## src/rtl/ctrl_pipe_chain.sv

```systemverilog
// Control-word pipeline: packs raw decoder control bits and carries them through STAGES
// registers with hold, flush/stall bubble insertion and a saturating bubble counter.
module ctrl_pipe_chain #(
  parameter int unsigned CTRL_W = 8,
  parameter int unsigned OUT_W  = 32,
  parameter int unsigned STAGES = 3,
  parameter int unsigned CNT_W  = 16
) (
  input  logic                      clk_i,
  input  logic                      rst_i,
  input  logic [CTRL_W-1:0]         ctrl_i,
  input  logic                      valid_i,
  input  logic                      stall_i,
  input  logic                      flush_i,
  input  logic                      hold_i,
  output logic [STAGES*OUT_W-1:0]   ctrl_o,
  output logic [STAGES-1:0]         valid_o,
  output logic [CNT_W-1:0]          bubble_cnt_o
);

  // Only the raw control bits are stored; the zero padding is constant wiring.
  logic [STAGES*CTRL_W-1:0] word_q, word_d, word_in;
  logic [STAGES-1:0]        valid_q, valid_d, valid_in;
  logic [CNT_W-1:0]         cnt_q, cnt_d;
  logic                     load;

  always_comb begin
    load     = valid_i && !stall_i && !flush_i;
    word_in  = '0;
    valid_in = '0;
    word_in[CTRL_W-1:0] = load ? ctrl_i : '0;
    valid_in[0]         = load;

    word_d  = word_q;
    valid_d = valid_q;
    cnt_d   = cnt_q;
    if (!hold_i) begin
      // Shift toward the last stage; stage 0 takes the new word or a bubble.
      word_d  = (word_q << CTRL_W) | word_in;
      valid_d = (valid_q << 1) | valid_in;
      if (!load && (cnt_q != {CNT_W{1'b1}})) begin
        cnt_d = cnt_q + {{(CNT_W-1){1'b0}}, 1'b1};
      end
    end
  end

  always_ff @(posedge clk_i or negedge rst_i) begin
    if (!rst_i) begin
      word_q  <= '0;
      valid_q <= '0;
      cnt_q   <= '0;
    end else begin
      word_q  <= word_d;
      valid_q <= valid_d;
      cnt_q   <= cnt_d;
    end
  end

  always_comb begin
    ctrl_o = '0;
    for (int k = 0; k < STAGES; k++) begin
      ctrl_o[k*OUT_W +: CTRL_W] = word_q[k*CTRL_W +: CTRL_W];
    end
  end

  assign valid_o      = valid_q;
  assign bubble_cnt_o = cnt_q;

endmodule

```

## config.mk

```make
export PLATFORM = ihp-sg13g2
export DESIGN_NAME = ctrl_pipe_chain
export DESIGN_NICKNAME = d
export VERILOG_FILES = /design/src/rtl/ctrl_pipe_chain.sv
export SDC_FILE = /design/constraint.sdc
export NUM_CORES = 1
export LEC_CHECK = 0
export BUFFER_PORTS_ARGS = -buffer_cell sg13g2_buf_2
export CAP_MARGIN = 20
export CELL_PAD_IN_SITES_DETAIL_PLACEMENT = 0
export CELL_PAD_IN_SITES_GLOBAL_PLACEMENT = 1
export CORE_UTILIZATION = 34
export CTS_BUF_LIST = sg13g2_buf_16
export DETAILED_ROUTE_END_ITERATION = 10
export PLACE_DENSITY_LB_ADDON = 0.1
export SETUP_SLACK_MARGIN = 0.05
export SLEW_MARGIN = 15
export SYNTH_ARGS = -nofsm -noshare
export SYNTH_HDL_FRONTEND = slang
export SYNTH_SLANG_ARGS = --single-unit
```

## constraint.sdc

```tcl
create_clock -name clk_i -period 1.8 [get_ports clk_i]
set_clock_uncertainty 0.2 [all_clocks]
set_input_delay 0.27 -clock clk_i [delete_from_list [all_inputs] [get_ports clk_i]]
set_output_delay 0.27 -clock clk_i [all_outputs]
set_load 0.02 [all_outputs]
```

### Word level (Yosys, flattened, before mapping)

Cells that the tools add are included.

* bits in registers: 43
* output and inout bits: 115
* logic and storage cells: 16

* $add $sub $neg: 1
* equality and inequality tests: 1
* muxes and demuxes: 1
* bitwise gates (word level): 3
* reduce and logical (&&, ||, !) cells: 7

Operators with widths (number)
* $or A24 B8 Y24: 1
* $add A16 B1 Y16 const B: 1
* $ne A16 B16 Y1 const B: 1
* $mux W8: 1
* $logic_and A1 B1 Y1: 3
* $logic_not A1 Y1: 3
* $or A3 B1 Y3: 1
* $reduce_and A2 Y1: 1
* $not A1 Y1: 1

### Depth between registers and ports, before layout

Gate-level depths: netlist of run 1.

* word-level depth: 6
* mapped depth: 5

### Least setup slack after synthesis of run 1

Ideal clock, no wire load.

* path kind: register to register
* start: register cnt_q[0] (netlist: bubble_cnt_o[0])
* end: register cnt_q[11] (netlist: bubble_cnt_o[11])
* setup time: 125 ps
* arrival time: 1070 ps
* data required time: 1475 ps
* setup slack: 405 ps
* stages on the path, launching flop included: 6
* buffers on the path: 0
* clock period less this slack: 1395 ps
* path through: dfrbpq_1 and3_1 and4_2 nand4_1 nor3_1 xor2_1

* longest elaborated chain between the ends: 3
* elaborated cells between the ends (all ways): 4
* those cells by class: 1 x add/sub; 1 x eq/ne; 2 x reduce/logical

RTL lines
* start: declaration: RTL line 24 `logic [CNT_W-1:0] cnt_q, cnt_d;`
* start signal: assignment: RTL line 55 `cnt_q <= cnt_d;`
* branches (longest 3 deep; another with $add A16 B1 Y16)

Parallel ways; which one is timed is not known.
A chain may end at the register's enable or synchronous reset.

### Final worst setup path of run 1

* start: register cnt_q[0] (netlist: bubble_cnt_o[0])
* end: register cnt_q[12] (netlist: bubble_cnt_o[12])

Same word-level chain as after synthesis.

==> results of run 1 <==
synth_stat cells:
cell and number:
or3_1 1, nor2_1 6, buf_1 75, xnor2_1 6, mux2_1 20, and4_2 1, o21ai_1 3, nand3_1 6
a21oi_2 1, and3_1 2, nand2_1 11, tielo 1, a21oi_1 5, and4_1 1, nor3_1 4, xor2_1 3
a22oi_1 8, nand4_1 3, inv_1 12, dfrbpq_1 43
state kept, by name (all words and copies together) (netlist names):
register      cells
valid_o           3
word_q           24
bubble_cnt_o     16
metrics by stage:
step / hold slack [ns] / std cells
after CTS: 0.0762 / 292
after global routing: 0.0871 / 292
after floorplan: 0.125 / 283
after detailed placement: 0.0799 / 278
final: 0.0828 / 292
after global placement: 0.0842 / 278
placed cells by master, fill, tap and decap left out:
| cell type | netlist | final |
|---|---|---|
| xor2_1 | 3 | 3 |
| a21oi_1 | 5 | 5 |
| and3_1 | 2 | 2 |
| buf_1 | 75 | 13 |
| xnor2_1 | 6 | 6 |
| nor2_1 | 6 | 6 |
| nand4_1 | 3 | 3 |
| a22oi_1 | 8 | 8 |
| nand2_1 | 11 | 11 |
| or3_1 | 1 | 1 |
| nor3_1 | 4 | 4 |
| buf_2 | 0 | 57 |
| dfrbpq_1 | 43 | 43 |
| mux2_1 | 20 | 20 |
| nand3_1 | 6 | 6 |
| inv_1 | 12 | 17 |
| and4_1 | 1 | 1 |
| and4_2 | 1 | 1 |
| buf_16 | 0 | 9 |
| a21oi_2 | 1 | 1 |
| o21ai_1 | 3 | 3 |
| tielo | 1 | 72 |
worst max-delay path by stage:
stage	slack, ns	cells past startpoint	endpoint	from
floorplan	0.41	5	bubble_cnt_o[11]	bubble_cnt_o[0]
global placement	0.31	5	bubble_cnt_o[12]	bubble_cnt_o[0]
detailed placement	0.31	5	bubble_cnt_o[12]	bubble_cnt_o[0]
CTS	0.30	5	bubble_cnt_o[12]	bubble_cnt_o[0]
global route	0.22	5	bubble_cnt_o[12]	bubble_cnt_o[0]
finish	0.33	5	bubble_cnt_o[12]	bubble_cnt_o[0]
power groups by stage:
stage	sequential (uW)	clock, uW	combinational (uW)
6_report	1490	1030	326
5_1_grt	1500	1090	361
4_1_cts	1490	1050	327
3_5_place_dp	1500	0	325
3_3_place_gp	1500	0	324
2_1_floorplan	1540	0	174
cell type report:
class                      count  share of cell area [%]
clock inverter                 5                   0.576
clock buffer                   9                    8.64
tie                           72                    11.1
timing repair buffer          70                    12.9
multi-input combinational     81                    20.8
sequential                    43                    44.6
inverter                      12                    1.38
kinds of logic after synthesis:
logic type	count (synthesis)	synth area share [%]
other	1	0.196
AO/OA/AOI/OAI	17	4.69
flip-flops	43	56.8
multiplexers	20	9.79
buffers and inverters	87	16.4
AND/OR/NAND/NOR	35	8.52
XOR/XNOR	9	3.52
layer usage:
layer / vias up / GRT usage [%] / routed length (um)
Metal4: 0 / 0 / 29
Metal3: 6 / 9.09 / 3640
Metal2: 568 / 11.9 / 3710
Metal1: 748 / - / -
Metal5: - / 0 / 0
==> impl_metrics.env, run 1 <==
export IMPL_status="completed"
export IMPL_fin_nets=303
export IMPL_drt_wl_total_mm=7.38
export IMPL_clockRootBuffer="buf_16"
export IMPL_slew_viol_final=0
export IMPL_cpPeakStageDelay_ns=0.25
export IMPL_synth_cell_types=20
export IMPL_sw_frac_of_total_pct=19.8
export IMPL_synth_area_leaders="dfrbpq_1 (57%), buf_1 (15%), mux2_1 (9.8%)"
export IMPL_netlist_instances=212
export IMPL_seqCellArea_um2=2110
export IMPL_clkLatencyLatePin_ns=0.16
export IMPL_postCtsSetupBuffers=0
export IMPL_cts_tree="done"
export IMPL_die_x_um=139
export IMPL_setup_viol=0
export IMPL_ys_seq_area_share_pct=56.8
export IMPL_slowest_stage="nand4_1"
export IMPL_critPathCaptureType="flip-flop"
export IMPL_drt_iter0_markers=58
export IMPL_r2r_slack_ns=0.33
export IMPL_utilization_pct=44.7
export IMPL_cts_repair_resized=0
export IMPL_core_area_um2=10600
export IMPL_hold_buffers=0
export IMPL_numPortBuffers=56
export IMPL_pwr_share_seq_pct=52.2
export IMPL_critPathTopFamily="simple AND/OR/NAND/NOR gates"
export IMPL_period_share_pct=81.5
export IMPL_clockBufferDepth=2
export IMPL_cp_max_fo=5
export IMPL_cts_made_buffers=9
export IMPL_peakVddDrop_mv=4.17
export IMPL_switching_power_uw=563
export IMPL_p_int_uw=2280
export IMPL_path_clk_slew_ns=0.02
export IMPL_grtUsageTotal_pct=5.18
export IMPL_die_area_um2=19400
export IMPL_fin_ws_ns=0.334
export IMPL_synth_top_cell_area_share_pct=56.8
export IMPL_min_to="bubble_cnt_o[11]"
export IMPL_drive_above_1_share_pct=23.3
export IMPL_place_gp_congestion=0.559
export IMPL_fin_setup_tns_ns=0
export IMPL_arrival_ns=1.30
export IMPL_required_ns=1.64
export IMPL_rows=27
export IMPL_clock_sinks=43
export IMPL_crit_chain="and3_1, and4_2, nand4_1, nor3_1, xor2_1"
export IMPL_critical_path_class="reg -> reg"
export IMPL_synth_top_cell_by_area="dfrbpq_1"
export IMPL_relSlewSlack_pct=86.3
export IMPL_tightest_slew_ns=0.343
export IMPL_viasPerCell=4.53
export IMPL_start_kind="flip-flop"
export IMPL_grt_pass1_wl_mm=11.1
export IMPL_grt_overflow_total=0
export IMPL_power_leakage_uw=0.386
export IMPL_hpwlAfterDp_mm=6.17
export IMPL_postRouteAntennaNets=0
export IMPL_max_freq_mhz=682
export IMPL_route_vias_total=1322
export IMPL_min_path_type="reg -> reg"
export IMPL_dr_pass1_iters=4
export IMPL_drv_fanout=0
export IMPL_fin_crit_ns=1.47
export IMPL_drc=0
export IMPL_die_h_um=139
export IMPL_grt_pass1_vias=1519
export IMPL_area_growth_pct=27.5
export IMPL_num_tap_cells=0
export IMPL_yosysWarnings=1
export IMPL_comb_power_share_pct=11.5
export IMPL_mappedNetlistArea_um2=3710
export IMPL_rsz0062_at_grt="no"
export IMPL_num_fill_cells=671
export IMPL_placed_area_um2=4290
export IMPL_route_detailed_wl_per_inst_um=25.3
export IMPL_power_uw=2850
export IMPL_clockPowerShare_pct=36.3
export IMPL_dp_slack_ns=0.311
export IMPL_diodes=0
export IMPL_htree_levels=3
export IMPL_min_delay_start="bubble_cnt_o[11]"
export IMPL_hold_path_depth=1
export IMPL_start_util_pct=35.0
export IMPL_reg2reg_from="bubble_cnt_o[0]"
export IMPL_critPathBufInv=0
export IMPL_pin_count=129
export IMPL_avgSynthCellArea_um2=17.5
export IMPL_multi_input_area_um2=983
export IMPL_antenna_found_initial=0
export IMPL_cellPowerDensity_nw_per_um2=603
export IMPL_synth_seq_cells=43
export IMPL_final_area_um2=4720
export IMPL_grt_max_degree=9
export IMPL_r2r_end="bubble_cnt_o[12]"
export IMPL_reg2reg_depth=5
export IMPL_hold_viol_final=0
export IMPL_cap_violations=0
No activity file was read; power rests on OpenSTA's default activity.
==> run 2: changes to the inputs <==
--- a/config.mk
+++ b/config.mk
@@ -9,7 +9,7 @@
 export CAP_MARGIN = 20
 export CELL_PAD_IN_SITES_DETAIL_PLACEMENT = 0
 export CELL_PAD_IN_SITES_GLOBAL_PLACEMENT = 1
-export CORE_UTILIZATION = 34
+export CORE_UTILIZATION = 31
 export CTS_BUF_LIST = sg13g2_buf_16
 export DETAILED_ROUTE_END_ITERATION = 10
 export PLACE_DENSITY_LB_ADDON = 0.1
==> constraint.sdc (replaced) <==
create_clock -name clk_i -period 1.25 [get_ports clk_i]
set_clock_uncertainty 0.2 [all_clocks]
set_input_delay 0.1875 -clock clk_i [delete_from_list [all_inputs] [get_ports clk_i]]
set_output_delay 0.1875 -clock clk_i [all_outputs]
set_load 0.02 [all_outputs]
==> impl_metrics.env, run 2 (synthesized netlist as in run 1, its figures left out) <==
export IMPL_diodes=0
export IMPL_grt_pass1_wl_mm=12.2
export IMPL_critPathCaptureType="flip-flop"
export IMPL_drive_above_1_share_pct=26.0
export IMPL_path_clk_slew_ns=0.02
export IMPL_viasPerCell=4.54
export IMPL_required_ns=1.09
export IMPL_cellPowerDensity_nw_per_um2=821
export IMPL_peakVddDrop_mv=7.20
export IMPL_drv_fanout=0
export IMPL_core_area_um2=11500
export IMPL_grtUsageTotal_pct=5.31
export IMPL_die_h_um=144
export IMPL_hold_viol_final=0
export IMPL_max_freq_mhz=803
export IMPL_power_leakage_uw=0.432
export IMPL_grt_pass1_vias=1694
export IMPL_die_x_um=144
export IMPL_reg2reg_from="bubble_cnt_o[1]"
export IMPL_cts_made_buffers=9
export IMPL_clock_sinks=43
export IMPL_num_fill_cells=704
export IMPL_rsz0062_at_grt="yes"
export IMPL_start_util_pct=32.1
export IMPL_grt_max_degree=9
export IMPL_r2r_slack_ns=0.005
export IMPL_crit_chain="and3_1, and4_2, nand4_1, buf_2, buf_2, nor2_2, xor2_1"
export IMPL_worst_hold_slack_ns=0.0136
export IMPL_reg2reg_depth=7
export IMPL_place_gp_congestion=0.548
export IMPL_drt_wl_total_mm=8.03
export IMPL_wl_metal2_mm=3.91
export IMPL_wl_metal4_um=6
export IMPL_slew_viol_final=0
export IMPL_critical_path_class="reg -> reg"
export IMPL_cpPeakStageDelay_ns=0.18
export IMPL_min_path_type="in -> reg"
export IMPL_wl_metal3_mm=4.11
export IMPL_numPortBuffers=56
export IMPL_cap_violations=0
export IMPL_fin_ws_ns=0.00529
export IMPL_dp_slack_ns=-0.0755
export IMPL_largest_reg_flops=24
export IMPL_area_growth_pct=37.3
export IMPL_final_cell_mix="tielo (72), buf_2 (60), dfrbpq_1 (40), buf_1 (35), mux2_1 (20)"
export IMPL_status="completed"
export IMPL_htree_levels=3
export IMPL_rows=28
export IMPL_fin_nets=336
export IMPL_r2r_end="bubble_cnt_o[9]"
export IMPL_cp_endpoint="bubble_cnt_o[9]"
export IMPL_relSlewSlack_pct=90.0
export IMPL_slowest_stage="dfrbpq_2"
export IMPL_routed_top_layer="Metal4"
export IMPL_fin_setup_tns_ns=0
export IMPL_tightest_slew_ns=0.252
export IMPL_cp_max_fo=4
export IMPL_setup_viol=0
export IMPL_route_vias_total=1485
export IMPL_period_share_pct=99.6
export IMPL_clockBufferDepth=2
export IMPL_num_tap_cells=0
export IMPL_dr_pass1_iters=4
export IMPL_crit_start="bubble_cnt_o[1]"
export IMPL_final_common_cell="tielo"
export IMPL_cts_tree="done"
export IMPL_pin_count=129
export IMPL_drt_iter0_markers=85
export IMPL_hpwlAfterDp_mm=6.65
export IMPL_antenna_found_initial=0
export IMPL_grt_overflow_total=0
export IMPL_arrival_ns=1.08
export IMPL_clkLatencyLatePin_ns=0.16
export IMPL_clockRootBuffer="buf_16"
export IMPL_route_detailed_wl_per_inst_um=24.5
export IMPL_top_register="word_q"
export IMPL_postRouteAntennaNets=0
export IMPL_die_area_um2=20800
export IMPL_drc=0
export IMPL_fin_crit_ns=1.24
export IMPL_path_common_cell="buf_2"
export IMPL_start_kind="flip-flop"
## run 2: cell types whose count changed in the layout (fill, tap and decap cells not counted), sizes merged
cell / previous run / this run
buf: 79 / 109
dlygate4sd3: 0 / 3
inv: 17 / 19
## run 2: worst min-delay path by stage
stage                     from               end  depth (start not counted)
finish               ctrl_i[1]         word_q[1]                          3
global route         ctrl_i[5]         word_q[5]                          3
CTS                  ctrl_i[2]         word_q[2]                          3
detailed placement  valid_o[0]        valid_o[1]                          2
global placement    valid_o[1]        valid_o[1]                          2
floorplan                rst_i  bubble_cnt_o[10]                          0
## run 2: repair_timing
| item | CTS | global route |
|---|---|---|
| setup endpoints to repair | 8 | 16 |
| pin swaps | 8 | 6 |
| endpoints found under the hold margin | 2 | 1 |
| resized for setup | 4 | 4 |
| hold buffers | 2 | 1 |
| setup buffers | 5 | 2 |
## run 2: through the flow
step / instances / instance area [um2] / power, uW / util (%)
floorplan: 283 / 4230 / 2480 / -
global placement: 301 / 4490 / 2690 / 39.0
detailed placement: 301 / 4490 / 2690 / 39.0
CTS: 324 / 5040 / 4210 / 43.7
global route: 327 / 5090 / 4340 / 44.1
finish: 327 / 5090 / 4180 / 44.1
## run 2: critical path, delay by kind of cell (launching register included)
family / cells / cell delay (ns)
xor+xnor: 1 / 0.09
simple gates: 4 / 0.45
flops: 1 / 0.18
buf+inv: 2 / 0.19
## run 2: final cells by class
class	count	area, um2	share of cell area, %
inverters	12	65.3	1.28
tie cells	72	523	10.3
flip-flops and latches	43	2110	41.5
clock inverters	7	38.1	0.749
clock buffers	9	408	8.02
repair buffers	103	929	18.3
multi-input cells	81	1010	19.9
## run 2: power breakdown
group	switching, uW	internal [uW]
Sequential	45.3	2070
Clock	438	1060
Combinational	353	216
## run 2: layer usage
layer | global-route usage [%] | vias to the layer above
Metal2 | 12.3 | 660
Metal5 | 0 | -
Metal4 | 0 | 0
Metal1 | - | 823
Metal3 | 9.27 | 2
==> run 3: changes to the inputs <==
--- a/config.mk
+++ b/config.mk
@@ -12,7 +12,8 @@
 export CORE_UTILIZATION = 31
 export CTS_BUF_LIST = sg13g2_buf_16
 export DETAILED_ROUTE_END_ITERATION = 10
-export PLACE_DENSITY_LB_ADDON = 0.1
+export MAX_ROUTING_LAYER = Metal4
+export PLACE_DENSITY = 0.86
 export SETUP_SLACK_MARGIN = 0.05
 export SLEW_MARGIN = 15
 export SYNTH_ARGS = -nofsm -noshare
==> impl_metrics.env, run 3 (synthesized netlist as in run 1, its figures left out) <==
export IMPL_status="complete, but fails checks"
export IMPL_violations="negative setup slack"
export IMPL_clock_sinks=43
export IMPL_grt_pass1_vias=1703
export IMPL_clockBufferDepth=2
export IMPL_drc=0
export IMPL_area_growth_pct=36.8
export IMPL_clkLatencyLatePin_ns=0.16
export IMPL_grt_pass1_wl_mm=12.1
export IMPL_required_ns=0.86
export IMPL_fin_ws_ns=-0.0675
export IMPL_fin_crit_ns=1.32
export IMPL_clockRootBuffer="buf_16"
export IMPL_htree_levels=3
export IMPL_numPortBuffers=56
export IMPL_slew_viol_final=0
export IMPL_viasPerCell=4.58
export IMPL_grt_busiest_layer="Metal2"
export IMPL_setup_viol=5
export IMPL_reg2reg_from="bubble_cnt_o[0]"
export IMPL_top_register="word_q"
export IMPL_path_clk_slew_ns=0.02
export IMPL_num_tap_cells=0
export IMPL_cp_max_fo=4
export IMPL_drt_wl_total_mm=8.02
export IMPL_min_path_type="in -> reg"
export IMPL_final_common_cell="tielo"
export IMPL_peakVddDrop_mv=6.63
export IMPL_r2r_slack_ns=-0.02
export IMPL_dr_pass1_iters=4
export IMPL_grt_util_metal3_pct=8.30
export IMPL_fin_setup_tns_ns=-0.0949
export IMPL_grt_overflow_total=0
export IMPL_fin_nets=337
export IMPL_min_to="word_q[4]"
export IMPL_reg2reg_depth=7
export IMPL_place_gp_congestion=0.688
export IMPL_drt_iter0_markers=50
export IMPL_critical_path_class="reg -> out"
export IMPL_min_delay_start="ctrl_i[4]"
export IMPL_cts_made_buffers=9
export IMPL_rsz0062_at_grt="yes"
export IMPL_core_area_um2=11500
export IMPL_antenna_found_initial=0
export IMPL_diodes=0
export IMPL_grtUsageTotal_pct=7.33
export IMPL_cellPowerDensity_nw_per_um2=832
export IMPL_arrival_ns=0.93
export IMPL_rows=28
export IMPL_final_cell_mix="tielo (72), buf_2 (61), buf_1 (39), dfrbpq_1 (37), mux2_1 (20)"
export IMPL_utilization_pct=44.0
export IMPL_placed_area_um2=4460
export IMPL_max_freq_mhz=759
export IMPL_critPathCaptureType="output pin"
export IMPL_use_metal4_pct=0.110
export IMPL_place_inst=299
export IMPL_hold_path_depth=3
export IMPL_final_area_um2=5070
export IMPL_hpwlAfterDp_mm=6.39
export IMPL_route_detailed_wl_per_inst_um=24.4
export IMPL_hold_viol_final=0
export IMPL_tightest_slew_ns=0.376
export IMPL_grtUsagemetal2_pct=13.3
export IMPL_pin_count=129
export IMPL_relSlewSlack_pct=85.0
export IMPL_start_util_pct=32.1
export IMPL_cts_tree="done"
export IMPL_route_vias_total=1503
export IMPL_drive_above_1_share_pct=26.8
export IMPL_cap_violations=0
export IMPL_die_area_um2=20800
export IMPL_start_kind="flip-flop"
export IMPL_period_share_pct=105
export IMPL_largest_reg_flops=24
export IMPL_postRouteAntennaNets=0
export IMPL_die_h_um=144
export IMPL_power_leakage_uw=0.438
export IMPL_stdcell_count=328
export IMPL_grt_max_degree=9
export IMPL_drv_fanout=0
export IMPL_r2r_end="bubble_cnt_o[9]"
export IMPL_die_x_um=144
[run 3: final cells by class]
cell class / count / area, um2
fillers: 676 / 6460
flip-flops and latches: 43 / 2120
multi-input cells: 81 / 1020
repair buffers: 104 / 898
tie cells: 72 / 523
clock buffers: 9 / 408
inverters: 12 / 65.3
clock inverters: 7 / 38.1
[run 3: metal layers]
layer | part of all wire, % | vias up | routed length (um)
Metal5 | 0 | - | 0
Metal1 | - | 823 | -
Metal4 | 0.85 | 0 | 68
Metal2 | 55 | 666 | 4420
Metal3 | 44 | 14 | 3530
[run 3: stage by stage]
stage	total power, uW	hold WS (ns)	setup WS [ns]
2_1_floorplan	2480	0.0845	-0.115
3_3_place_gp	2670	0.0992	-0.0481
3_5_place_dp	2680	0.112	-0.0770
4_1_cts	4190	0.00509	0.0285
5_1_grt	4370	0.0140	-0.133
6_report	4220	0.0107	-0.0675
[run 3: how the worst max path moves through the flow]
| stage | slack, ns | startpoint | depth (start not counted) | endpoint |
|---|---|---|---|---|
| final | -0.07 | bubble_cnt_o[0] | 7 | bubble_cnt_o[0] |
| after global routing | -0.13 | bubble_cnt_o[0] | 7 | bubble_cnt_o[0] |
| after CTS | 0.03 | bubble_cnt_o[0] | 6 | bubble_cnt_o[12] |
| after detailed placement | -0.08 | bubble_cnt_o[1] | 5 | bubble_cnt_o[12] |
| after global placement | -0.05 | bubble_cnt_o[1] | 5 | bubble_cnt_o[11] |
| after floorplan | -0.11 | bubble_cnt_o[1] | 5 | bubble_cnt_o[11] |
[run 3: power by group]
part	internal (uW)	switching [uW]
clock network	1060	432
registers	2070	56.8
logic	235	366
[run 3: worst max-delay path, cell delays in order (launching register included)]
cell and delay [ns]:
dfrbpq_2 0.18, buf_1 0.07, buf_1 0.07, buf_1 0.07, buf_1 0.07, buf_1 0.08, buf_1 0.11, buf_2 0.12
[run 3: repair_timing]
action	4_1_cts	5_1_grt
setup buffers	3	8
hold buffers	2	0
gates resized for setup	2	10
setup endpoints to repair	10	14
pin swaps	8	10
hold endpoints to repair	2	0
